===== src/rtl/add_serial_arb.sv =====
// Round-robin sequencer sharing one bit-serial adder core among NREQ clients.
// One transaction in flight; a watchdog turns a silent core into an error response.
module add_serial_arb #(
    parameter int NREQ    = 4,
    parameter int WIDTH   = 8,
    parameter int TIMEOUT = 16
) (
    input  logic                  clk,
    input  logic                  rst,
    input  logic [NREQ-1:0]       req,
    input  logic [NREQ*WIDTH-1:0] op_a,
    input  logic [NREQ*WIDTH-1:0] op_b,
    output logic [NREQ-1:0]       rsp_valid,
    output logic [WIDTH-1:0]      rsp_sum,
    output logic                  rsp_err,
    output logic                  busy,
    output logic                  add_start,
    output logic [WIDTH-1:0]      add_a,
    output logic [WIDTH-1:0]      add_b,
    input  logic                  add_done,
    input  logic [WIDTH-1:0]      add_sum
);

    localparam int IW = (NREQ > 1) ? $clog2(NREQ) : 1;
    localparam int WW = (TIMEOUT > 1) ? $clog2(TIMEOUT) : 1;

    typedef enum logic [1:0] {
        S_IDLE,
        S_LAUNCH,
        S_WAIT,
        S_RESP
    } state_t;

    state_t        state;
    state_t        state_nxt;
    logic [IW-1:0] rr_ptr;
    logic [IW-1:0] grant;
    logic [WW-1:0] wd;
    logic [IW-1:0] win_idx;
    logic          win_found;
    logic          grab;
    logic          done_ok;
    logic          tmo;

    // First set req bit at or after rr_ptr, wrapping past NREQ-1.
    always_comb begin
        win_found = 1'b0;
        win_idx   = rr_ptr;
        for (int k = 0; k < NREQ; k++) begin
            int j;
            j = int'(rr_ptr) + k;
            if (j >= NREQ) j = j - NREQ;
            if (!win_found && req[j]) begin
                win_found = 1'b1;
                win_idx   = IW'(j);
            end
        end
    end

    always_ff @(posedge clk or posedge rst) begin
        if (rst) state <= S_IDLE;
        else     state <= state_nxt;
    end

    always_comb begin
        state_nxt = state;
        grab      = 1'b0;
        done_ok   = 1'b0;
        tmo       = 1'b0;
        add_start = 1'b0;
        busy      = 1'b1;
        rsp_valid = '0;
        unique case (state)
            S_IDLE: begin
                busy = 1'b0;
                if (win_found) begin
                    grab      = 1'b1;
                    state_nxt = S_LAUNCH;
                end
            end
            S_LAUNCH: begin
                add_start = 1'b1;
                state_nxt = S_WAIT;
            end
            S_WAIT: begin
                if (add_done) begin
                    done_ok   = 1'b1;
                    state_nxt = S_RESP;
                end else if (wd == WW'(TIMEOUT - 1)) begin
                    tmo       = 1'b1;
                    state_nxt = S_RESP;
                end
            end
            S_RESP: begin
                rsp_valid = NREQ'(1) << grant;
                state_nxt = S_IDLE;
            end
            default: state_nxt = S_IDLE;
        endcase
    end

    always_ff @(posedge clk or posedge rst) begin
        if (rst) begin
            rr_ptr  <= '0;
            grant   <= '0;
            wd      <= '0;
            add_a   <= '0;
            add_b   <= '0;
            rsp_sum <= '0;
            rsp_err <= 1'b0;
        end else begin
            if (grab) begin
                grant <= win_idx;
                add_a <= op_a[win_idx*WIDTH +: WIDTH];
                add_b <= op_b[win_idx*WIDTH +: WIDTH];
            end
            if (state == S_LAUNCH)    wd <= '0;
            else if (state == S_WAIT) wd <= wd + 1'b1;
            if (done_ok) begin
                rsp_sum <= add_sum;
                rsp_err <= 1'b0;
            end else if (tmo) begin
                rsp_sum <= '0;
                rsp_err <= 1'b1;
            end
            // Pointer moves past the served client, error or not.
            if (state == S_RESP)
                rr_ptr <= (grant == IW'(NREQ - 1)) ? '0 : grant + 1'b1;
        end
    end

endmodule


===== config.mk =====
export PLATFORM = asap7
export DESIGN_NAME = add_serial_arb
export DESIGN_NICKNAME = d
export VERILOG_FILES = /design/src/rtl/add_serial_arb.sv
export SDC_FILE = /design/constraint.sdc
export NUM_CORES = 1
export LEC_CHECK = 0
export BUFFER_PORTS_ARGS = -buffer_cell BUFx2_ASAP7_75t_R
export CAP_MARGIN = 15
export CORE_ASPECT_RATIO = 1.4
export CORE_MARGIN = 1.2
export CORE_UTILIZATION = 45
export CORNER = TC
export CTS_CLUSTER_DIAMETER = 5
export CTS_CLUSTER_SIZE = 8
export DETAILED_ROUTE_END_ITERATION = 8
export GPL_TIMING_DRIVEN = 0
export PLACE_DENSITY = 0.84
export REMOVE_ABC_BUFFERS = 1
export SLEW_MARGIN = 20
export SYNTH_ARGS = -nofsm -noshare
export SYNTH_HDL_FRONTEND = slang
export SYNTH_SLANG_ARGS = --single-unit

===== constraint.sdc =====
# times in ps, capacitances in fF
create_clock -name clk -period 280 [get_ports clk]
set_input_delay 0 -clock clk [delete_from_list [all_inputs] [get_ports clk]]
set_output_delay 0 -clock clk [all_outputs]
set_load 2 [all_outputs]

==> Word-level counts from Yosys, hierarchy flattened <==
Cells that the tools add are included.
{ "totals": {"reg_bits": 35, "out_inout_bits": 31} }
{ "classes": {"addsub": 9, "magnitude_cmp": 8, "n_eq_ne": 7, "n_shift": 3, "mux": 45, "n_reduce_logical": 10} }
{ "op_table": {"columns": ["cell", "n"], "rows": [
  ["less-than comparator 32 x 4 -> 1 bit, second input constant", 4],
  ["two-way mux 32 bit", 4],
  ["variable part select 32 x 6 -> 8 bit", 2],
  ["two-way mux 1 bit", 23],
  ["two-way mux 2 bit", 8],
  ["two-way mux 8 bit", 2],
  ["two-way mux 4 bit", 3],
  ["subtractor 3 x 3 -> 4 bit, second input constant", 3],
  ["greater-or-equal comparator 3 bit, second input constant", 3],
  ["binary-select mux 1 bit (select 2 bit)", 4],
  ["case mux 2 bit (4 select lines)", 1],
  ["adder 2 x 2 -> 3 bit, second input constant", 2],
  ["== test 2 bit, second input constant", 3],
  ["adder 4 x 1 -> 4 bit, second input constant", 1],
  ["== test 4 bit, second input constant", 1],
  ["nonzero test 2 bit", 2],
  ["left shift 1 x 2 -> 4 bit, first input constant", 1],
  ["subtractor 2 x 3 -> 4 bit, second input constant", 1],
  ["adder 2 x 1 -> 3 bit, second input constant", 1],
  ["greater-or-equal comparator 2 x 3 -> 1 bit, second input constant", 1],
  ["logical AND 1 bit", 3],
  ["logical NOT 1 bit", 3],
  ["inequality test 3 bit, second input constant", 1],
  ["adder 2 x 1 -> 2 bit, second input constant", 1],
  ["4 further kinds", 4]
]} }

==> Depth between registers and ports, before layout <==
Gate-level depths: netlist (run 1).
{ "depth": {"ltp_word": 17, "mapped_depth": 8} }

==> Least setup slack after synthesis (run 1) <==
No wires, ideal clock.
{ "synth_timing": {"kind": "reg-to-reg", "from": "register rr_ptr[1]", "to": "register add_a[0]", "setup_ps": 8.5, "t_arrival_ps": 270.9, "setup_slack_ps": 0.6, "path_stages_with_launch": 9, "period_less_slack_ps": 279.4, "path_cell_list": "DFFASRHQNx1 BUFx6f OR3x1 OA21x2 AO32x1 OR2x6 BUFx12f AO21x1 OA211x2"} }
{ "synth_between": {"elab_chain_len": 17} }
{ "synth_lines": {"columns": ["element", "line", "text"], "rows": [
  ["from (decl)", "36", "logic [IW-1:0] rr_ptr;"],
  ["from (signal assigned)", "128", "rr_ptr <= (grant == IW'(NREQ - 1)) ? '0 : grant + 1'b1;"],
  ["branches (longest 17 deep; another with subtractor 3 x 3 -> 4 bit)", null, null],
  ["to (signal assigned)", "114", "add_a <= op_a[win_idx*WIDTH +: WIDTH];"],
  ["to (decl)", "18", "output logic [WIDTH-1:0] add_a,"]
]} }
Parallel ways; which one is timed is not known. The select of a mux whose other input is x is not followed.
A chain may end at the register's enable or synchronous reset.

==> Final worst setup path (run 1) <==
{ "layout_timing": {"from": "register rr_ptr[1]", "to": "register add_b[6]"} }
{ "layout_between": {"elab_chain_len": 17} }
{ "layout_lines": {"columns": ["element", "line", "text"], "rows": [
  ["branches (longest 17 deep; another with subtractor 3 x 3 -> 4 bit)", null, null],
  ["to (signal assigned)", "115", "add_b <= op_b[win_idx*WIDTH +: WIDTH];"],
  ["to (decl)", "19", "output logic [WIDTH-1:0] add_b,"]
]} }
Parallel ways; which one is timed is not known. The select of a mux whose other input is x is not followed.

==> results.sh, run 1 <==
export IMPL_netSwitchingFraction_pct=38.63
export IMPL_fill_cells=434
export IMPL_final_setup_skew_ps=4.965
export IMPL_cts_made_buffers=5
export IMPL_max_slew_margin_rel_pct=47.64
export IMPL_cell_area_after_placement_um2=44.76
export IMPL_synth_top_area_share_pct=37.73
export IMPL_amount_of_wire_on_m3_after_detailed_routing_um=471
export IMPL_detail_route_wirelength_m2_um=308
export IMPL_timing_hold_ws_ps=10.35
export IMPL_rsz0062_at_grt="yes"
export IMPL_yosys_warnings=1
export IMPL_post_synth_cell_area_avg_um2=0.1247
export IMPL_vdd_drop_max_mv=6.251
export IMPL_combinationalPowerShare_pct=60.7
export IMPL_boundaryPins=110
export IMPL_reg2reg_from="rr_ptr[1]"
export IMPL_vias=3378
export IMPL_yosysUniqueCellTypes=30
export IMPL_clk_transition_reported_paths_ps=33
export IMPL_drv_slew=0
export IMPL_synth_cells_most_frequent="AO21x1, INVx1, OR3x1, DFFASRHQNx1, OA211x2"
export IMPL_first_global_vias=3262
export IMPL_clock_tree_htree_level_count=2
export IMPL_worst_setup_sp="rr_ptr[1]"
export IMPL_r2r_cells=8
export IMPL_seq_power_share_pct=28.4
export IMPL_hold_violations=0
export IMPL_timing_worst_slew_pin_value_ps=167.5
export IMPL_layout_drive_gt1_share_pct=45.51
export IMPL_timing_rr_end="add_b[6]"
export IMPL_cp_data_arrival_time_ps=327
export IMPL_via_per_inst=6.338
export IMPL_worst_path_max_fanout=7
export IMPL_yosys_top_cells_area="DFFASRHQNx1, AO21x1, OR3x1"
export IMPL_avgRoutedWirePerCell_um=1.794
export IMPL_clkPwrFrac_pct=10.9
export IMPL_upper_clock_frequency_limit_ghz=3.586
export IMPL_netlist_area_um2=35.17
export IMPL_timing_final_setup_violations=0
export IMPL_setup_worst_path_class="flip-flop to flip-flop"
export IMPL_crit_slowest_cell="DFFASRHQNx1"
export IMPL_postSynth_asyncResetShare_pct=100.0
export IMPL_fp_dieH_um=12.86
export IMPL_clock_sinks=35
export IMPL_postRouteAntennaNets=0
export IMPL_intPower_mw=0.6300
export IMPL_min_path_type="input pin to flip-flop"
export IMPL_worst_setup_path_endpoint="add_b[6]"
export IMPL_dp_cells=479
export IMPL_cp_slowest_stage_delay_ps=77
export IMPL_synth_seq_area_share_pct=37.73
export IMPL_synth_main_ff_cell="DFFASRHQNx1"
export IMPL_clkLatencyLatePin_ps=52
export IMPL_fin_cells=533
export IMPL_io_buffers=109
export IMPL_register_to_register_setup_slack_ps=1
export IMPL_power_net_switching_mw=0.3966
export IMPL_p_per_area_nw_per_um2=20480
export IMPL_cts_path_max_buffers=2
export IMPL_routed_wl_m4_um=124
export IMPL_chip_width_um=9.871
export IMPL_groute_usage_overall_pct=9.112
export IMPL_min_tclk_post_route_ps=278.8
export IMPL_effective_utilization_at_floorplan_pct=46.33
export IMPL_max_cap_viols=0
export IMPL_drt_total_wl_um=956
export IMPL_number_of_cells_produced_by_synthesis=282
export IMPL_place_worst_setup_slack_ps=-89.15
export IMPL_antenna_cells_inserted=0
export IMPL_critical_path_required_ps=328
export IMPL_wire_length_of_the_first_global_routing_pass_mm=1.511
export IMPL_synthToLayoutAreaGrowth_pct=42.58
export IMPL_synth_most_common_cell="AO21x1"
export IMPL_crit_path_cell_trace="BUFx3 > NAND2x1 > OA21x2 > AO32x1 > NAND2x2 > BUFx6f > AO21x1 > OA211x2"
export IMPL_cts_root_buf="BUFx2"
export IMPL_core_region_area_um2=75.90
export IMPL_total_leakage_power_nw=37.24
export IMPL_grt_max_degree=36
export IMPL_layout_worst_path_cycle_share_pct=99.58
export IMPL_drt_first_pass_iters=4
export IMPL_setup_slack_ps=1.165
export IMPL_fp_dieArea_um2=126.9
export IMPL_rows=38
export IMPL_cts_tree="built"
export IMPL_outcome="complete, no violations"
export IMPL_detail_route_drc_violations=0
export IMPL_yosys_area_top_type="DFFASRHQNx1"
export IMPL_capturing_element_type_of_the_critical_path="flip-flop"
export IMPL_final_design_instance_area_without_fill_um2=50.14
export IMPL_total_power_mw=1.027
export IMPL_start_kind="flip-flop"
export IMPL_detailed_place_hpwl_um=646.4
export IMPL_postSynthRegisterBits=35
export IMPL_grt_overflow_total=0
export IMPL_gp_congestion=0.5518
export IMPL_detail_route_iter0_violations=30
export IMPL_nNetsFinal=535
## flip-flops by register name, summed over array words and instances (netlist names)
register	cells
grant	2
rr_ptr	2
add_b	8
rsp_err	1
add_a	8
state	2
wd	4
rsp_sum	8
## critical path, delay by kind of cell (launching register included)
kind | cells | cell delay, ps
AO/OA/AOI/OAI | 4 | 116
buffers and inverters | 2 | 55
AND/OR/NAND/NOR | 2 | 27
flip-flops | 1 | 77
## routing by layer
layer,vias to the layer above,part of all wire [%],global-route usage [%]
M1,1306,-,-
M2,1776,32,17.72
M3,248,49,19.19
M4,48,13,3.741
M5,0,5.4,3.816
M6,0,0,0
M7,-,0,0
## cell usage in the layout (no fill, tap or decap), types with 3 or more instances in the layout
master / instances
OR3x1: 39
OR4x1: 4
OA22x2: 3
DFFASRHQNx1: 35
OAI21x1: 12
BUFx6f: 6
NAND2x1: 3
BUFx3: 10
OA21x2: 14
NOR2x1: 5
BUFx2: 141
BUFx10: 3
TIEHIx1: 35
AO21x1: 66
OA211x2: 17
AO32x1: 4
INVx1: 38
## power groups by stage
stage                     Combinational (mW)  Sequential (mW)  Clock, mW
after detailed placement               0.522            0.321          0
after CTS                              0.618            0.292      0.114
after global routing                   0.652            0.296      0.117
after global placement                 0.517            0.319          0
after floorplan                        0.400            0.312          0
final                                  0.623            0.292      0.112
## timing repair
| item | CTS | global route |
|---|---|---|
| setup endpoints to repair | 31 | 17 |
| setup buffers | 15 | 1 |
| gates cloned | 3 | 0 |
| gates resized for setup | 4 | 1 |
| hold buffers | 26 | 1 |
| pin swaps | 4 | 7 |
| hold endpoints to repair | 43 | 1 |
## worst min path at each step
| stage | slack, ps | cells past startpoint | to | from |
|---|---|---|---|---|
| after global placement | 27 | 2 | rsp_sum[6] | add_sum[6] |
| after CTS | 0.6 | 3 | state[0] | add_done |
| after floorplan | 11 | 1 | rsp_sum[0] | add_sum[0] |
| after global routing | 8 | 4 | add_a[2] | op_a[2] |
| after detailed placement | 27 | 2 | rsp_sum[3] | add_sum[3] |
| final | 10 | 4 | add_a[6] | op_a[22] |
## final cells by class
cell class	instances	area, um^2	share of cell area [%]
multi-input cells	188	18.76	37.42
flip-flops and latches	35	13.27	26.46
repair buffers	152	11.66	23.26
well taps	76	2.216	4.420
inverters	39	1.720	3.431
tie cells	35	1.531	3.053
clock buffers	8	0.9769	1.948
## stage by stage
| stage | TNS, ps | util [%] |
|---|---|---|
| after CTS | 0 | 65.71 |
| after global routing | -78.23 | 66.06 |
| after detailed placement | -1909 | 58.97 |
| after global placement | -1848 | 58.95 |
| final | 0 | 66.06 |
| after floorplan | -764.5 | - |
## kinds of logic after synthesis
group                  share of synthesized area, %
AO/OA/AOI/OAI                                 32.96
AND/OR/NAND/NOR                               17.08
flip-flops                                    37.73
other                                        0.1244
XOR/XNOR                                      1.368
buffers and inverters                         10.74
No activity file was read; power rests on OpenSTA's default activity.
==> inputs of run 2 (changes only) <==
--- a/config.mk
+++ b/config.mk
@@ -9,13 +9,14 @@
 export CAP_MARGIN = 15
 export CORE_ASPECT_RATIO = 1.4
 export CORE_MARGIN = 1.2
-export CORE_UTILIZATION = 45
+export CORE_UTILIZATION = 50
 export CORNER = TC
 export CTS_CLUSTER_DIAMETER = 5
 export CTS_CLUSTER_SIZE = 8
 export DETAILED_ROUTE_END_ITERATION = 8
+export GPL_ROUTABILITY_DRIVEN = 0
 export GPL_TIMING_DRIVEN = 0
-export PLACE_DENSITY = 0.84
+export PLACE_DENSITY = 0.88
 export REMOVE_ABC_BUFFERS = 1
 export SLEW_MARGIN = 20
 export SYNTH_ARGS = -nofsm -noshare
==> constraint.sdc (replaced) <==
# times in ps, capacitances in fF
create_clock -name clk -period 355 [get_ports clk]
set_input_delay 0 -clock clk [delete_from_list [all_inputs] [get_ports clk]]
set_output_delay 0 -clock clk [all_outputs]
set_load 2 [all_outputs]
==> results.sh, run 2 (synthesis gave the netlist of run 1 again) <==
export IMPL_outcome="complete, no violations"
export IMPL_grt_overflow_total=0
export IMPL_vdd_drop_max_mv=4.549
export IMPL_drt_total_wl_um=889
export IMPL_chip_width_um=9.487
export IMPL_worst_path_max_fanout=33
export IMPL_worst_setup_sp="rr_ptr[0]"
export IMPL_crit_slowest_cell="DFFASRHQNx1"
export IMPL_fill_cells=371
export IMPL_total_leakage_power_nw=34.15
export IMPL_drt_first_pass_iters=4
export IMPL_setup_worst_path_class="flip-flop to flip-flop"
export IMPL_drv_slew=0
export IMPL_layout_worst_path_cycle_share_pct=94.76
export IMPL_cts_path_max_buffers=2
export IMPL_crit_path_cell_trace="INVx1 > AND3x1 > OAI22x1 > OR3x1 > AO21x1 > OA211x2"
export IMPL_critical_path_required_ps=401
export IMPL_power_net_switching_mw=0.2983
export IMPL_cp_data_arrival_time_ps=382
export IMPL_io_buffers=109
export IMPL_intPower_mw=0.4596
export IMPL_min_path_type="input pin to flip-flop"
export IMPL_cts_made_buffers=5
export IMPL_clkLatencyLatePin_ps=52
export IMPL_timing_final_setup_violations=0
export IMPL_register_to_register_setup_slack_ps=19
export IMPL_detail_route_drc_violations=0
export IMPL_max_slew_margin_rel_pct=24.71
export IMPL_antenna_cells_inserted=0
export IMPL_reg2reg_from="rr_ptr[0]"
export IMPL_routed_wl_m4_um=127
export IMPL_clock_sinks=35
export IMPL_max_cap_viols=0
export IMPL_grt_max_degree=36
export IMPL_final_setup_skew_ps=5.474
export IMPL_detailed_place_hpwl_um=622.6
export IMPL_capturing_element_type_of_the_critical_path="flip-flop"
export IMPL_clkPwrFrac_pct=9.6
export IMPL_seq_power_share_pct=31.7
export IMPL_detail_route_iter0_violations=75
export IMPL_start_kind="flip-flop"
export IMPL_synthToLayoutAreaGrowth_pct=35.82
export IMPL_wire_length_of_the_first_global_routing_pass_mm=1.431
export IMPL_p_per_area_nw_per_um2=15870
export IMPL_netSwitchingFraction_pct=39.36
export IMPL_timing_hold_ws_ps=3.032
export IMPL_core_region_area_um2=68.23
export IMPL_fp_dieArea_um2=116.9
export IMPL_cts_root_buf="BUFx2"
export IMPL_clock_tree_htree_level_count=2
export IMPL_postRouteAntennaNets=0
export IMPL_groute_usage_overall_pct=9.416
export IMPL_effective_utilization_at_floorplan_pct=51.54
export IMPL_combinationalPowerShare_pct=58.7
export IMPL_cpLargestDelayFamily="compound AO/OA/AOI/OAI gates"
export IMPL_boundaryPins=110
export IMPL_upper_clock_frequency_limit_ghz=2.973
export IMPL_worst_path_stages=6
export IMPL_total_power_mw=0.7579
export IMPL_topRoutingLayerUsed="M5"
export IMPL_buffers_inverters_on_critical_path=1
export IMPL_nNetsFinal=519
export IMPL_rows=36
export IMPL_layout_common_cells="BUFx2, AO21x1, OR3x1"
export IMPL_detail_route_wirelength_m2_um=288
export IMPL_top_regs="add_a x8, add_b x8, rsp_sum x8"
export IMPL_cts_tree="built"
export IMPL_cp_slowest_stage_delay_ps=77
export IMPL_fp_dieH_um=12.32
export IMPL_timing_rr_end="add_b[1]"
export IMPL_rsz0062_at_grt="no"
export IMPL_clk_transition_reported_paths_ps=33
export IMPL_first_global_vias=3149
export IMPL_amount_of_wire_on_m3_after_detailed_routing_um=416
export IMPL_timing_setup_tns_ps=0
export IMPL_r2r_cells=6
export IMPL_via_per_inst=6.250
export IMPL_layout_drive_gt1_share_pct=43.31
export IMPL_timing_worst_slew_pin_value_ps=240.9
export IMPL_mostFrequentLayoutCell="BUFx2"
export IMPL_vias=3206
export IMPL_avgRoutedWirePerCell_um=1.733
export IMPL_min_tclk_post_route_ps=336.4
export IMPL_hold_violations=0
export IMPL_worst_setup_path_endpoint="add_b[1]"
run 2: repair_timing:
action,in CTS,in global routing
setup buffers,0,5
hold endpoints to repair,43,1
endpoints found under the setup margin,16,7
hold buffers,24,1
resized for setup,1,0
run 2: layer usage:
metal	track usage (%)	vias to the layer above
M4	4.161	51
M6	0	0
M2	19.29	1642
M3	18.22	248
M1	-	1265
M7	0	-
M5	4.784	0
run 2: area by class of cell:
class | instances | area [um^2] | area share, %
repair buffers | 139 | 10.26 | 21.49
inverters | 39 | 1.720 | 3.602
well taps | 72 | 2.100 | 4.396
clock buffers | 8 | 0.7873 | 1.648
flip-flops and latches | 35 | 13.27 | 27.78
tie cells | 35 | 1.531 | 3.205
multi-input cells | 185 | 18.09 | 37.88
run 2: power groups by stage:
stage | combinational (mW) | clock, mW | sequential (mW)
2_1_floorplan | 0.315 | 0 | 0.246
3_3_place_gp | 0.407 | 0 | 0.252
3_5_place_dp | 0.412 | 0 | 0.254
4_1_cts | 0.419 | 0.0734 | 0.249
5_1_grt | 0.467 | 0.0768 | 0.244
6_report | 0.445 | 0.0727 | 0.240
run 2: how the worst min path moves through the flow:
stage | from | to | slack (ps) | depth (start not counted)
2_1_floorplan | add_sum[0] | rsp_sum[0] | 11 | 1
3_3_place_gp | add_sum[2] | rsp_sum[2] | 27 | 2
3_5_place_dp | add_sum[6] | rsp_sum[6] | 28 | 2
4_1_cts | add_sum[2] | rsp_sum[2] | 0.5 | 4
5_1_grt | add_sum[2] | rsp_sum[2] | 0.8 | 4
6_report | add_sum[2] | rsp_sum[2] | 3 | 4
run 2: metrics by stage:
step | worst slack (ps) | util, % | instances | area [um^2]
detailed placement | -10.74 | 65.43 | 475 | 44.64
floorplan | 39.73 | - | 294 | 34.58
global placement | -10.43 | 65.41 | 475 | 44.63
finish | 18.60 | 70.00 | 513 | 47.76
global route | 14.10 | 70.00 | 513 | 47.76
CTS | 6.493 | 69.17 | 507 | 47.20
run 2: worst reg2reg max path, delay by kind of cell, from the launching register on:
family	cells	stage delay (ps)
AOI/OAI and AO/OA	3	135
and+or+nand+nor	2	97
DFF	1	77
buffers and inverters	1	20
